<file path="src/rtl/svc_sram_burst_arb.sv">
// -----------------------------------------------------------------------------
// svc_sram_burst_arb
//   Round-robin arbiter sharing one striped-SRAM burst port (cmd / wr / rd
//   channels) between NUM_M requesters. A grant covers a whole burst: the
//   command handshake followed by all len+1 write beats or all len+1 read beats.
//
// Ports
//   clk, rst                     clock, synchronous active-high reset
//   m_cmd_valid/ready/addr/len/wr  per-requester burst command
//   m_wr_valid/data/ready          per-requester write beats
//   m_rd_valid                     per-requester read beat strobe (grant only)
//   m_rd_data                      read beat data, broadcast to all requesters
//   s_cmd_*                        command forwarded to the SRAM controller
//   s_wr_valid/data/ready          write beats forwarded to the controller
//   s_rd_valid/data                read beats from the controller (no backpressure)
//
// Also contains svc_sram_burst_arb_chk, the protocol checker bound inside the top.
// -----------------------------------------------------------------------------

module svc_sram_burst_arb_chk #(
    parameter int NUM_M      = 2,
    parameter int ADDR_WIDTH = 20,
    parameter int LEN_WIDTH  = 8
) (
    input logic                  clk,
    input logic                  rst,
    input logic [NUM_M-1:0]      m_cmd_ready,
    input logic [NUM_M-1:0]      m_wr_ready,
    input logic [NUM_M-1:0]      m_rd_valid,
    input logic                  s_cmd_valid,
    input logic                  s_cmd_ready,
    input logic [ADDR_WIDTH-1:0] s_cmd_addr,
    input logic [LEN_WIDTH-1:0]  s_cmd_len,
    input logic                  s_cmd_wr,
    input logic                  s_wr_valid
);

    // Only the granted requester may ever see a handshake or a read strobe.
    a_cmd_ready_onehot: assert property (@(posedge clk) disable iff (rst) $onehot0(m_cmd_ready));
    a_wr_ready_onehot:  assert property (@(posedge clk) disable iff (rst) $onehot0(m_wr_ready));
    a_rd_valid_onehot:  assert property (@(posedge clk) disable iff (rst) $onehot0(m_rd_valid));

    // Write beats are only forwarded while a write burst owns the port.
    a_no_wr_on_read: assert property (@(posedge clk) disable iff (rst) s_wr_valid |-> s_cmd_wr);

    // A stalled command must hold its payload until accepted.
    a_cmd_stable: assert property (@(posedge clk) disable iff (rst)
        (s_cmd_valid && !s_cmd_ready) |=>
        (s_cmd_valid && $stable(s_cmd_addr) && $stable(s_cmd_len) && $stable(s_cmd_wr)));

endmodule

module svc_sram_burst_arb #(
    parameter int NUM_M      = 2,
    parameter int ADDR_WIDTH = 20,
    parameter int DATA_WIDTH = 16,
    parameter int LEN_WIDTH  = 8
) (
    input  logic                                 clk,
    input  logic                                 rst,
    input  logic [NUM_M-1:0]                     m_cmd_valid,
    output logic [NUM_M-1:0]                     m_cmd_ready,
    input  logic [NUM_M-1:0][ADDR_WIDTH-1:0]     m_cmd_addr,
    input  logic [NUM_M-1:0][LEN_WIDTH-1:0]      m_cmd_len,
    input  logic [NUM_M-1:0]                     m_cmd_wr,
    input  logic [NUM_M-1:0]                     m_wr_valid,
    input  logic [NUM_M-1:0][DATA_WIDTH-1:0]     m_wr_data,
    output logic [NUM_M-1:0]                     m_wr_ready,
    output logic [NUM_M-1:0]                     m_rd_valid,
    output logic [DATA_WIDTH-1:0]                m_rd_data,
    output logic                                 s_cmd_valid,
    input  logic                                 s_cmd_ready,
    output logic [ADDR_WIDTH-1:0]                s_cmd_addr,
    output logic [LEN_WIDTH-1:0]                 s_cmd_len,
    output logic                                 s_cmd_wr,
    output logic                                 s_wr_valid,
    output logic [DATA_WIDTH-1:0]                s_wr_data,
    input  logic                                 s_wr_ready,
    input  logic                                 s_rd_valid,
    input  logic [DATA_WIDTH-1:0]                s_rd_data
);

    localparam int GW = (NUM_M > 1) ? $clog2(NUM_M) : 1;
    localparam logic [GW-1:0] LAST_IDX = GW'(NUM_M - 1);

    localparam logic [1:0] ST_IDLE = 2'd0;
    localparam logic [1:0] ST_CMD  = 2'd1;
    localparam logic [1:0] ST_XFER = 2'd2;

    logic [1:0]            state_r;
    logic [GW-1:0]         rr_ptr_r;
    logic [GW-1:0]         grant_idx_r;
    logic [ADDR_WIDTH-1:0] addr_r;
    logic [LEN_WIDTH-1:0]  len_r;
    logic                  wr_r;
    logic [LEN_WIDTH-1:0]  beat_cnt_r;

    logic                  pick_found_s;
    logic [GW-1:0]         pick_idx_s;
    logic                  gnt_wr_valid_s;
    logic                  beat_hs_s;
    logic                  last_beat_s;
    logic [GW-1:0]         rr_next_s;

    // Round-robin search: first valid requester at or after rr_ptr, wrapping.
    always_comb begin
        pick_found_s = 1'b0;
        pick_idx_s   = {GW{1'b0}};
        for (int i = 0; i < NUM_M; i++) begin
            if (!pick_found_s && m_cmd_valid[(int'(rr_ptr_r) + i) % NUM_M]) begin
                pick_found_s = 1'b1;
                pick_idx_s   = GW'((int'(rr_ptr_r) + i) % NUM_M);
            end else begin
                pick_idx_s   = pick_idx_s;
            end
        end
    end

    // Beat handshake and end-of-burst detection. Comparing the pre-increment
    // count against len means len = all-ones never needs a wider counter.
    always_comb begin
        gnt_wr_valid_s = m_wr_valid[grant_idx_r];
        last_beat_s    = (beat_cnt_r == len_r);
        rr_next_s      = (grant_idx_r == LAST_IDX) ? {GW{1'b0}} : (grant_idx_r + {{(GW-1){1'b0}}, 1'b1});
        if (state_r == ST_XFER) begin
            beat_hs_s = wr_r ? (gnt_wr_valid_s && s_wr_ready) : s_rd_valid;
        end else begin
            beat_hs_s = 1'b0;
        end
    end

    // Arbitration FSM and burst bookkeeping.
    always_ff @(posedge clk) begin
        if (rst) begin
            state_r     <= ST_IDLE;
            rr_ptr_r    <= {GW{1'b0}};
            grant_idx_r <= {GW{1'b0}};
            addr_r      <= {ADDR_WIDTH{1'b0}};
            len_r       <= {LEN_WIDTH{1'b0}};
            wr_r        <= 1'b0;
            beat_cnt_r  <= {LEN_WIDTH{1'b0}};
        end else begin
            case (state_r)
                ST_IDLE: begin
                    if (pick_found_s) begin
                        grant_idx_r <= pick_idx_s;
                        addr_r      <= m_cmd_addr[pick_idx_s];
                        len_r       <= m_cmd_len[pick_idx_s];
                        wr_r        <= m_cmd_wr[pick_idx_s];
                        state_r     <= ST_CMD;
                    end
                end
                ST_CMD: begin
                    if (s_cmd_ready) begin
                        beat_cnt_r <= {LEN_WIDTH{1'b0}};
                        rr_ptr_r   <= rr_next_s;
                        state_r    <= ST_XFER;
                    end
                end
                ST_XFER: begin
                    if (beat_hs_s) begin
                        if (last_beat_s) begin
                            state_r <= ST_IDLE;
                        end else begin
                            beat_cnt_r <= beat_cnt_r + {{(LEN_WIDTH-1){1'b0}}, 1'b1};
                        end
                    end
                end
                default: begin
                    state_r <= ST_IDLE;
                end
            endcase
        end
    end

    // Channel steering: only the granted requester is connected, and only in
    // the phase of the burst that uses that channel.
    always_comb begin
        m_cmd_ready = {NUM_M{1'b0}};
        m_wr_ready  = {NUM_M{1'b0}};
        m_rd_valid  = {NUM_M{1'b0}};
        s_cmd_valid = 1'b0;
        s_wr_valid  = 1'b0;
        s_wr_data   = {DATA_WIDTH{1'b0}};
        case (state_r)
            ST_CMD: begin
                s_cmd_valid              = 1'b1;
                m_cmd_ready[grant_idx_r] = s_cmd_ready;
            end
            ST_XFER: begin
                if (wr_r) begin
                    s_wr_valid              = gnt_wr_valid_s;
                    s_wr_data               = m_wr_data[grant_idx_r];
                    m_wr_ready[grant_idx_r] = s_wr_ready;
                end else begin
                    m_rd_valid[grant_idx_r] = s_rd_valid;
                end
            end
            default: begin
                s_cmd_valid = 1'b0;
            end
        endcase
    end

    // Command payload comes straight from the latch, so it is stable while stalled.
    assign s_cmd_addr = addr_r;
    assign s_cmd_len  = len_r;
    assign s_cmd_wr   = wr_r;

    // Read data is a broadcast; held at zero while in reset.
    assign m_rd_data = rst ? {DATA_WIDTH{1'b0}} : s_rd_data;

    svc_sram_burst_arb_chk #(
        .NUM_M      (NUM_M),
        .ADDR_WIDTH (ADDR_WIDTH),
        .LEN_WIDTH  (LEN_WIDTH)
    ) u_chk (
        .clk         (clk),
        .rst         (rst),
        .m_cmd_ready (m_cmd_ready),
        .m_wr_ready  (m_wr_ready),
        .m_rd_valid  (m_rd_valid),
        .s_cmd_valid (s_cmd_valid),
        .s_cmd_ready (s_cmd_ready),
        .s_cmd_addr  (s_cmd_addr),
        .s_cmd_len   (s_cmd_len),
        .s_cmd_wr    (s_cmd_wr),
        .s_wr_valid  (s_wr_valid)
    );

endmodule

</file>
<file path="config.mk">
export PLATFORM = asap7
export DESIGN_NAME = svc_sram_burst_arb
export DESIGN_NICKNAME = d
export VERILOG_FILES = /design/src/rtl/svc_sram_burst_arb.sv
export SDC_FILE = /design/constraint.sdc
export NUM_CORES = 1
export LEC_CHECK = 0
export ABC_AREA = 1
export BUFFER_PORTS_ARGS = -buffer_cell BUFx2_ASAP7_75t_R
export CORE_MARGIN = 1
export CORE_UTILIZATION = 48
export CORNER = TC
export DETAILED_ROUTE_END_ITERATION = 8
export PLACE_DENSITY = 0.83
export RECOVER_POWER = 100
export SYNTH_ARGS = -nofsm -noshare
export SYNTH_HDL_FRONTEND = slang
export SYNTH_SLANG_ARGS = --single-unit
</file>
<file path="constraint.sdc">
# times in ps, capacitances in fF
create_clock -name clk -period 288 [get_ports clk]
set_input_delay 14.4 -clock clk [delete_from_list [all_inputs] [get_ports clk]]
set_output_delay 14.4 -clock clk [all_outputs]
set_load 1 [all_outputs]
</file>
==> results of run 1 <==
## worst min-delay path: stages
cell     delay [ps]
BUFx2            13
BUFx2            16
BUFx2            22
AOI21x1          10
## cell usage in the layout, fill, tap and decap left out
| cell | instances |
|---|---|
| BUFx2 | 241 |
| AND2x2 | 52 |
| NAND2x1 | 50 |
| AO21x1 | 48 |
| INVx1 | 47 |
| DFFHQNx1 | 40 |
| AND3x1 | 31 |
| OA211x2 | 30 |
| NOR2x1 | 21 |
| AOI21x1 | 12 |
| OAI21x1 | 12 |
| XOR2x2 | 12 |
| XNOR2x2 | 8 |
| BUFx3 | 7 |
| AND4x1 | 4 |
| OA21x2 | 3 |
| BUFx6f | 3 |
| INVx4 | 1 |
| NAND2x2 | 1 |
| NOR2x2 | 1 |
| NOR3x1 | 1 |
| NAND3x1 | 1 |
| AOI211x1 | 1 |
| DFFHQNx2 | 1 |
| INVx3 | 1 |
| INVx5 | 1 |
| BUFx24 | 1 |
## repair_timing
item | 4_1_cts | 5_1_grt
setup endpoints to repair | 17 | 18
endpoints found under the hold margin | 39 | 16
pin swaps | 0 | 1
hold buffers | 33 | 16
setup buffers | 2 | 2
resized for setup | 1 | 1
## metal layers
| metal | vias up | wire [µm] |
|---|---|---|
| M3 | 316 | 547 |
| M6 | 0 | 0 |
| M7 | - | 0 |
| M1 | 1766 | - |
| M2 | 2082 | 404 |
| M4 | 96 | 161 |
| M5 | 0 | 83 |
## final cells by class
type | count | area share
flip-flops and latches | 41 | 0.1868
inverters | 48 | 0.03345
clock buffers | 6 | 0.01252
multi-input cells | 288 | 0.4477
repair buffers | 246 | 0.2849
clock inverters | 2 | 0.002731
well taps | 70 | 0.03186
## cell usage after synthesis, drive strengths merged
master   n  area [µm²]
AND2    52       4.549
NAND2   51       4.520
AO21    48       4.199
INV     48       2.172
DFFHQN  41       11.96
AND3    31       2.712
OA211   30       3.499
BUF     29       2.289
NOR2    22       1.925
AOI21   12       1.400
OAI21   12       1.400
XOR2    12       1.925
XNOR2    8       1.283
AND4     4      0.4082
OA21     3      0.3062
AOI211   1      0.1750
NAND3    1      0.1604
NOR3     1      0.1604
## per-stage QoR
step	setup WS (ps)	util	instances	total power, mW	cell area, µm²
floorplan	28.73	-	406	0.3460	45.04
global placement	24.58	0.6517	640	0.4021	59.19
detailed placement	16.50	0.6517	640	0.4039	59.19
CTS	6.807	0.6915	683	0.5240	62.81
global route	5.858	0.7053	701	0.5422	64.06
finish	14.89	0.7053	701	0.5266	64.06
## how the worst max path moves through the flow
stage	slack [ps]	to	cells after the start
final	15	beat_cnt_r[1]	7
after global routing	6	s_wr_data[9]	5
after CTS	7	s_wr_valid	5
after detailed placement	17	beat_cnt_r[6]	7
after global placement	25	beat_cnt_r[6]	7
after floorplan	29	beat_cnt_r[1]	8
## state kept, by name, indices dropped and copies added (netlist names)
name,count
s_cmd_addr,20
beat_cnt_r,8
s_cmd_len,8
state_r,2
grant_idx_r,1
rr_ptr_r,1
s_cmd_wr,1
## power breakdown
part | total [mW] | switching [mW] | internal (mW)
registers | 0.206 | 0.0161 | 0.190
logic | 0.203 | 0.0886 | 0.115
clock network | 0.117 | 0.0616 | 0.0558
total | 0.527 | 0.166 | 0.360
## logic make-up after synthesis
kind of cell	share of synthesized area
simple gates	0.3205
buf+inv	0.09906
xor+xnor	0.07122
flops	0.2655
compound gates	0.2438
==> impl_results.md, run 1 <==
* Pwr dens at 8220 nW/µm²
* ANT nets after route at 0
* GR Layer Usage M2 at 0.2120
* Hold Path End: beat_cnt_r[1]
* WP data required at 329 ps
* CP Capture Type: register
* Syn nets at 521
* WL final at 1196 µm
* Crit-path cells: XOR2x2 -> NOR2x1 -> NAND2x1 -> OAI21x1 -> OAI21x1 -> NAND2x1 -> AOI21x1
* Worst flop-to-flop path startpoint: beat_cnt_r[5]
* CP startpoint kind: register
* Die area at 136.6 µm²
* Cell family with most CP delay: compound AO/OA/AOI/OAI gates
* Post-DP HPWL at 908.8 µm
* Share of cells above drive strength 1 at 0.5753
* M4 Use GR at 0.04936
* Final Max Tran Viols at 0
* Initial cell density of the core at 0.4958
* Avg WL per Cell at 1.706 µm
* CP max FO at 8
* IO buf count at 183
* CP startpoint: beat_cnt_r[5]
* RSZ-0062 raised after global routing: false
* F_max at 3662 MHz
* # IOs at 184
* Final Hold Vio Count at 0
* CTS clk-pin slew, worst paths at 44 ps
* DR pass1 iterations at 4
* Total of max-cap violations at 0
* Seq/Total Area, Yosys at 0.2655
* Routability cong. at 0.5558
* Number of diodes at 0
* Synthesized flop and latch total at 41
* Max Root-Sink Buffers at 2
* R2R depth at 7
* Hold path cells at 4
* Setup CP Type: register to register
* M3 Track Usage GR at 0.1964
* Post-Syn Area per Cell at 0.1109 µm²
* Core area at 90.83 µm²
* Leakage Power at 57.21 nW
* Global route overflow at 0
* Peak supply drop at 2.691 mV
* Final Setup Violations at 0
* Die X at 11.69 µm
* Gr usage total at 0.1025
* H-tree levels at 2
* Largest stage delay on the critical path at 82 ps
* FF/Latch Area at 11.97 µm²
* Number of nets in the layout at 745
* DR DRC count at 0
* Largest net degree at the start of global routing at 32
* Worst skew pair latency at 57 ps
* Layout area overhead at 42.25%
* GRT Max-Usage Layer: M2
* Reg2reg end: beat_cnt_r[1]
* CTS buffer count at 5
* Number of global-route vias before repair at 4182
* First-pass GRT wire length at 1857 µm
* Routed via count at 4260
* R2R setup slack at 15 ps
* Final TNS setup at 0 ps
* TritonCTS Sinks at 41
* Die height at 11.69 µm
* Tmin final at 273.1 ps
* # rows at 35
* Final Skew at 6.419 ps
* Vias per inst at 6.077
* FILL cells at 460
* Worst-Margin Slew at 90.40 ps
* CTS root buf: BUFx2
* CTS tree: done
* CP arrival at 314 ps
* Number of distinct library cells after synthesis at 24
* Status: completed
* Crit path buf inv count at 0
* Synth warn at 1
* Hold_ws at 2.284 ps
* 1st-iter DRT viols at 71
* Gate Count Post-Synth at 406
* Fin crit share at 0.9483
* Worst slew margin at 0.7175
* Syn Std Cell Area at 45.04 µm²
* Multi-input combinational cell area at 28.68 µm²
* Hold_sp: rst
* Slowest cell on crit path: DFFHQNx1
* Hold WC Path Type: primary input to register
Note: power is estimated with default switching activity, not from simulation.
==> inputs of run 2 (changes only) <==
--- a/config.mk
+++ b/config.mk
@@ -5,10 +5,9 @@
 export SDC_FILE = /design/constraint.sdc
 export NUM_CORES = 1
 export LEC_CHECK = 0
-export ABC_AREA = 1
 export BUFFER_PORTS_ARGS = -buffer_cell BUFx2_ASAP7_75t_R
 export CORE_MARGIN = 1
-export CORE_UTILIZATION = 48
+export CORE_UTILIZATION = 47
 export CORNER = TC
 export DETAILED_ROUTE_END_ITERATION = 8
 export PLACE_DENSITY = 0.83
==> run 2 against run 1 <==
Net effect:
- clock-buffer cell count did not move
- worst hold slack got worse by 0.35 ps
- critical endpoint is now beat_cnt_r[4]
- routed wire length fell by 10%
- via count fell by 6.9%
- total power fell by 2.6%
- sequential power rose by 6%
- critical path depth fell by 2
- clock skew rose by 0.71 ps
- sequential share of layout area rose by 2.2 points
- first-iteration DRC count rose by 79%
- die area fell by 3.9%
- flip-flop and latch count did not move
==> impl_results.md, run 2 <==
* Status: completed
* Die height at 11.46 µm
* Layout area overhead at 36.44%
* # rows at 34
* CP Capture Type: register
* Avg WL per Cell at 1.711 µm
* Top cells by count, synth: AND2x2, AO21x1, INVx1, DFFHQNx1, NAND2x1
* Number of global-route vias before repair at 3957
* CTS buffer count at 5
* Largest register FFs at 20
* Worst skew pair latency at 56 ps
* # IOs at 184
* Number of distinct library cells after synthesis at 31
* CTS tree: done
* Leakage Power at 52.71 nW
* Reg power frac at 0.425
* Final Skew at 7.132 ps
* Die area at 131.3 µm²
* Commonest non-fill, non-tap cell in the layout: BUFx2
* Gate Count Post-Synth at 378
* RSZ-0062 raised after global routing: false
* Crit-path cells: XNOR2x2 -> AND4x1 -> AOI21x1 -> AND5x1 -> AO221x2
* Hold WC Path Type: primary input to register
* Syn nets at 493
* Number of nets in the layout at 673
* Pwr dens at 8942 nW/µm²
* Most frequent cells in the layout: BUFx2, AND2x2, AO21x1, INVx1, DFFHQNx1
* Final TNS setup at 0 ps
* CTS root buf: BUFx2
* FF/Latch Area at 11.96 µm²
* Switching share of power at 0.3304
* H-tree levels at 2
* Routability cong. at 0.5807
* Most common cell in the netlist: AND2x2
* Final Max Tran Viols at 0
* CTS clk-pin slew, worst paths at 43 ps
* WL final at 1073 µm
* Top post-synthesis cells by area: DFFHQNx1, AND2x2, AO21x1
* Synth warn at 1
* Total of max-cap violations at 0
* Global route overflow at 0
* Combinational power share at 0.414
* Initial cell density of the core at 0.4875
* Setup CP Type: register to register
* Die X at 11.46 µm
* ANT nets after route at 0
* CP max FO at 9
* Post-DP HPWL at 868.2 µm
* Clock Power Share at 0.161
* Post-synth top flop: DFFHQNx1
* F_max at 3639 MHz
* Final Setup Violations at 0
* FILL cells at 494
* Switching pwr at 0.1695 mW
* Routed via count at 3964
* Fin crit share at 0.9541
* Post-layout util at 0.6651
* IO buf count at 183
* TritonCTS Sinks at 41
* Largest net degree at the start of global routing at 61
* Internal power at 0.3435 mW
* Syn Std Cell Area at 42.05 µm²
* WP data required at 331 ps
* DR pass1 iterations at 4
* Final Hold Vio Count at 0
* Tmin final at 274.8 ps
* Worst slew margin at 0.6395
* Async S/R FF share, synth at 0
* Share of cells above drive strength 1 at 0.6190
* Worst-Margin Slew at 115.3 ps
* Post-Syn Area per Cell at 0.1112 µm²
* First-pass GRT wire length at 1743 µm
* 1st-iter DRT viols at 127
* DR DRC count at 0
* Seq/Total Area, Yosys at 0.2843
* Area leader, netlist: DFFHQNx1
* Vias per inst at 6.322
* Largest stage delay on the critical path at 79 ps
* Slowest cell on crit path: DFFHQNx1
* CP arrival at 318 ps
* Gr usage total at 0.09904
* Max Root-Sink Buffers at 2
* Peak supply drop at 3.075 mV
* Number of diodes at 0
* Share of the synthesized area in the top cell type at 0.2843
* Core area at 86.26 µm²
* Multi-input combinational cell area at 26.08 µm²
* CP startpoint kind: register
* Synthesized flop and latch total at 41
run 2: cell count changes after synthesis, sizes merged, moves of 11 or more:
cell   delta
AND2     +35
AND3     -22
NAND2    -18
NOR2     -18
OAI21    -12
OR3      +11
XOR2     -12
run 2: repair_timing:
action	4_1_cts	5_1_grt
resized for setup	1	1
setup buffers	0	0
hold endpoints to repair	3	4
setup endpoints to repair	19	19
hold buffers	3	4
run 2: stage by stage:
step	instances	power, mW	instance area, µm²	hold slack (ps)	setup slack (ps)
after floorplan	378	0.3737	42.05	27.21	33.29
after global placement	612	0.4346	56.19	43.74	25.64
after detailed placement	612	0.4366	56.19	45.39	22.20
after CTS	623	0.5138	57.04	0.7844	5.076
after global routing	627	0.5312	57.37	0.1055	8.609
final	627	0.5130	57.37	1.934	13.22
run 2: layout make-up:
| cell class | instances | area share |
|---|---|---|
| clock buffer | 6 | 0.007624 |
| clock inverter | 2 | 0.003050 |
| inverter | 45 | 0.03456 |
| multi-input combinational | 265 | 0.4546 |
| sequential | 41 | 0.2084 |
| tap | 68 | 0.03456 |
| timing repair buffer | 200 | 0.2572 |
run 2: power groups by stage:
stage	registers (mW)	clock network, mW	logic, mW
2_1_floorplan	0.223	0	0.150
3_3_place_gp	0.225	0	0.209
3_5_place_dp	0.226	0	0.211
4_1_cts	0.218	0.0832	0.212
5_1_grt	0.220	0.0879	0.224
6_report	0.218	0.0827	0.212
run 2: kinds of logic after synthesis:
kind of cell	share of synthesized area
AO/OA/AOI/OAI	0.2507
flip-flops	0.2843
AND/OR/NAND/NOR	0.3360
XOR/XNOR	0.03121
buffers and inverters	0.09778
run 2: final timing paths:
check                                   start             to  slack, ps  depth (start not counted)
worst max-delay path            beat_cnt_r[2]  beat_cnt_r[4]         13                          5
worst min-delay path             m_cmd_len[6]   s_cmd_len[6]          2                          3
worst min register to register       rr_ptr_r       rr_ptr_r         65                          1
worst max register to register  beat_cnt_r[2]  beat_cnt_r[4]         13                          5
run 2: per-layer routing:
layer / track usage / wire length (µm) / up-vias
M1: - / - / 1622
M2: 0.1922 / 344 / 1878
M3: 0.1918 / 474 / 329
M4: 0.03637 / 121 / 135
M5: 0.06779 / 132 / 0
M6: 0 / 0 / 0
M7: 0 / 0 / -
run 2: critical path, delay by kind of cell, from the launching register on:
kind | cells | cell delay (ps)
flip-flops | 1 | 79
AND/OR/NAND/NOR | 2 | 72
AO/OA/AOI/OAI | 2 | 69
XOR/XNOR | 1 | 44
==> inputs of run 3 (changes only) <==
--- a/config.mk
+++ b/config.mk
@@ -6,12 +6,15 @@
 export NUM_CORES = 1
 export LEC_CHECK = 0
 export BUFFER_PORTS_ARGS = -buffer_cell BUFx2_ASAP7_75t_R
-export CORE_MARGIN = 1
-export CORE_UTILIZATION = 47
+export CORE_MARGIN = 0.75
+export CORE_UTILIZATION = 48
 export CORNER = TC
+export CTS_BUF_LIST = BUFx2_ASAP7_75t_R BUFx4_ASAP7_75t_R BUFx8_ASAP7_75t_R
 export DETAILED_ROUTE_END_ITERATION = 8
-export PLACE_DENSITY = 0.83
+export PLACE_DENSITY = 0.84
 export RECOVER_POWER = 100
 export SYNTH_ARGS = -nofsm -noshare
 export SYNTH_HDL_FRONTEND = slang
+export SYNTH_HIERARCHICAL = 1
+export SYNTH_MINIMUM_KEEP_SIZE = 0
 export SYNTH_SLANG_ARGS = --single-unit
==> run 3 against run 2 <==
Net effect:
- core utilization up 0.079 points
- via count down 0.15%
- routed wire length down 4.9%
- clock power up 6.5%
- critical path depth unchanged
- global-route usage up 0.48 points
- cell area down 0.46%
- clock skew down 2.7 ps
==> impl_results.md, run 3 <==
* Hold path cells at 3
* Worst-Margin Slew at 98.68 ps
* Post-Syn Area per Cell at 0.1112 µm²
* Global route overflow at 0
* Largest net degree at the start of global routing at 50
* Routability cong. at 0.5781
* Switching share of power at 0.3191
* Number of diodes at 0
* Avg WL per Cell at 1.637 µm
* Hold_sp: m_cmd_addr[4]
* Syn Std Cell Area at 42.05 µm²
* Commonest non-fill, non-tap cell in the layout: BUFx2
* TritonCTS Sinks at 41
* Post-DP HPWL at 833.2 µm
* Area leader, netlist: DFFHQNx1
* Max Root-Sink Buffers at 2
* Slowest cell on crit path: DFFHQNx1
* FILL cells at 502
* Syn nets at 493
* IO buf count at 183
* DR pass1 iterations at 4
* Post-route cell area at 57.11 µm²
* Largest register FFs at 20
* Gr usage total at 0.1038
* First-pass GRT wire length at 1666 µm
* DP Worst Slack at 16.56 ps
* Gate Count Post-Synth at 378
* Pwr dens at 9051 nW/µm²
* Top cells by count, synth: AND2x2, AO21x1, INVx1, DFFHQNx1, NAND2x1
* Worst skew pair latency at 53 ps
* Final Hold Vio Count at 0
* Clock Power Share at 0.170
* Top post-synthesis cells by area: DFFHQNx1, AND2x2, AO21x1
* Fin crit share at 0.9606
* Worst flop-to-flop path startpoint: state_r[1]
* Seq/Total Area, Yosys at 0.2843
* CP Capture Type: register
* CP arrival at 318 ps
* Switching pwr at 0.1650 mW
* CTS buffer count at 5
* Largest stage delay on the critical path at 71 ps
* Synth warn at 32
* Total of max-cap violations at 0
* RSZ-0062 raised after global routing: false
* R2R depth at 5
* Reg power frac at 0.423
* DR DRC count at 0
* # IOs at 184
* R2R setup slack at 11 ps
* Crit-path cells: INVx2 -> NAND2x1 -> AO221x1 -> AND5x1 -> AO221x2
* Status: completed
* Die height at 10.86 µm
* Peak supply drop at 3.235 mV
* Final Skew at 4.382 ps
* Final Max Tran Viols at 0
* Setup CP Type: register to register
* Vias per inst at 6.353
* Internal power at 0.3519 mW
* Leakage Power at 52.57 nW
* Hold Path End: s_cmd_addr[4]
* CP startpoint kind: register
* Post-CTS setup buffers at 0
* Post-synth top flop: DFFHQNx1
* CTS tree: done
* ANT nets after route at 0
* CTS root buf: BUFx2
* Layout area overhead at 35.82%
* Crit path buf inv count at 1
* # rows at 34
* CTS clk-pin slew, worst paths at 37 ps
* 1st-iter DRT viols at 82
* Final TNS setup at 0 ps
* Number of distinct library cells after synthesis at 31
* Share of cells above drive strength 1 at 0.6162
* Number of nets in the layout at 669
* WL final at 1020 µm
* Combinational power share at 0.406
* Die area at 117.9 µm²
* Reg2reg end: beat_cnt_r[4]
* Hold WC Path Type: primary input to register
* Synthesized flop and latch total at 41
* Most frequent cells in the layout: BUFx2, AND2x2, AO21x1, INVx1, DFFHQNx1
* H-tree levels at 2
* Area post-placement at 56.25 µm²
* Initial cell density of the core at 0.4903
* Die X at 10.86 µm
* F_max at 3615 MHz
* Routed via count at 3958
* Async S/R FF share, synth at 0
* Tmin final at 276.7 ps
* Post-layout util at 0.6659
* WP data required at 329 ps
* Core area at 85.76 µm²
* Worst slew margin at 0.6916
* Final Setup Violations at 0
* Number of global-route vias before repair at 3987
* Most common cell in the netlist: AND2x2
* Cell family with most CP delay: compound AO/OA/AOI/OAI gates
* Post-route setup slack at 11.35 ps
* Share of the synthesized area in the top cell type at 0.2843
* CP max FO at 10
[run 3: power by group through the flow]
| stage | sequential, mW | clock [mW] | combinational, mW |
|---|---|---|---|
| floorplan | 0.223 | 0 | 0.150 |
| global placement | 0.226 | 0 | 0.208 |
| detailed placement | 0.226 | 0 | 0.210 |
| CTS | 0.219 | 0.0891 | 0.212 |
| global route | 0.220 | 0.0937 | 0.221 |
| finish | 0.219 | 0.0881 | 0.210 |
[run 3: per-layer routing]
layer  part of all wire  up-vias  routed length (µm)  GRT usage
M3                 0.45      317                 464     0.2044
M1                    -     1614                   -          -
M6                    0        0                   0          0
M5                0.094        0                  96    0.05710
M7                    0        -                   0          0
M4                 0.12      130                 121    0.04215
M2                 0.33     1897                 338     0.2049
[run 3: area by class of cell]
type                    instances  area [µm²]  area share
inverters                      45       1.983     0.03472
multi-input cells             265       25.98      0.4549
repair buffers                196       14.52      0.2543
flip-flops and latches         41       11.96      0.2093
well taps                      68       1.983     0.03472
clock buffers                   7      0.6124     0.01072
clock inverters                 1     0.07290    0.001276
[run 3: worst reg2reg max path: cells and delay by family, from the launching register on]
| family | cells | stage delay (ps) |
|---|---|---|
| AND/OR/NAND/NOR | 2 | 83 |
| buffers and inverters | 1 | 22 |
| flip-flops | 1 | 71 |
| AO/OA/AOI/OAI | 2 | 88 |
[run 3: timing repair]
action,4_1_cts,5_1_grt
setup endpoints to repair,19,0
endpoints found under the hold margin,3,0
gates resized for setup,1,0
hold buffers,3,0
[run 3: cell families after synthesis]
logic type,synth area share
and+or+nand+nor,0.3360
buffers and inverters,0.09778
AOI/OAI and AO/OA,0.2507
xor gates and xnor gates,0.03121
DFF,0.2843
[run 3: worst max path at each step]
stage | startpoint | end | cells past startpoint
after detailed placement | state_r[1] | beat_cnt_r[4] | 5
after floorplan | beat_cnt_r[2] | beat_cnt_r[4] | 5
after CTS | state_r[1] | beat_cnt_r[4] | 5
after global placement | state_r[1] | beat_cnt_r[4] | 5
final | state_r[1] | beat_cnt_r[4] | 5
after global routing | state_r[1] | beat_cnt_r[4] | 5
[run 3: metrics by stage]
stage / total power [mW] / instances / hold WS, ps
after detailed placement: 0.4367 / 612 / 44.96
after global routing: 0.5348 / 623 / 0.7771
after global placement: 0.4342 / 612 / 43.55
after CTS: 0.5198 / 623 / 3.681
after floorplan: 0.3737 / 378 / 27.21
final: 0.5169 / 623 / 5.031
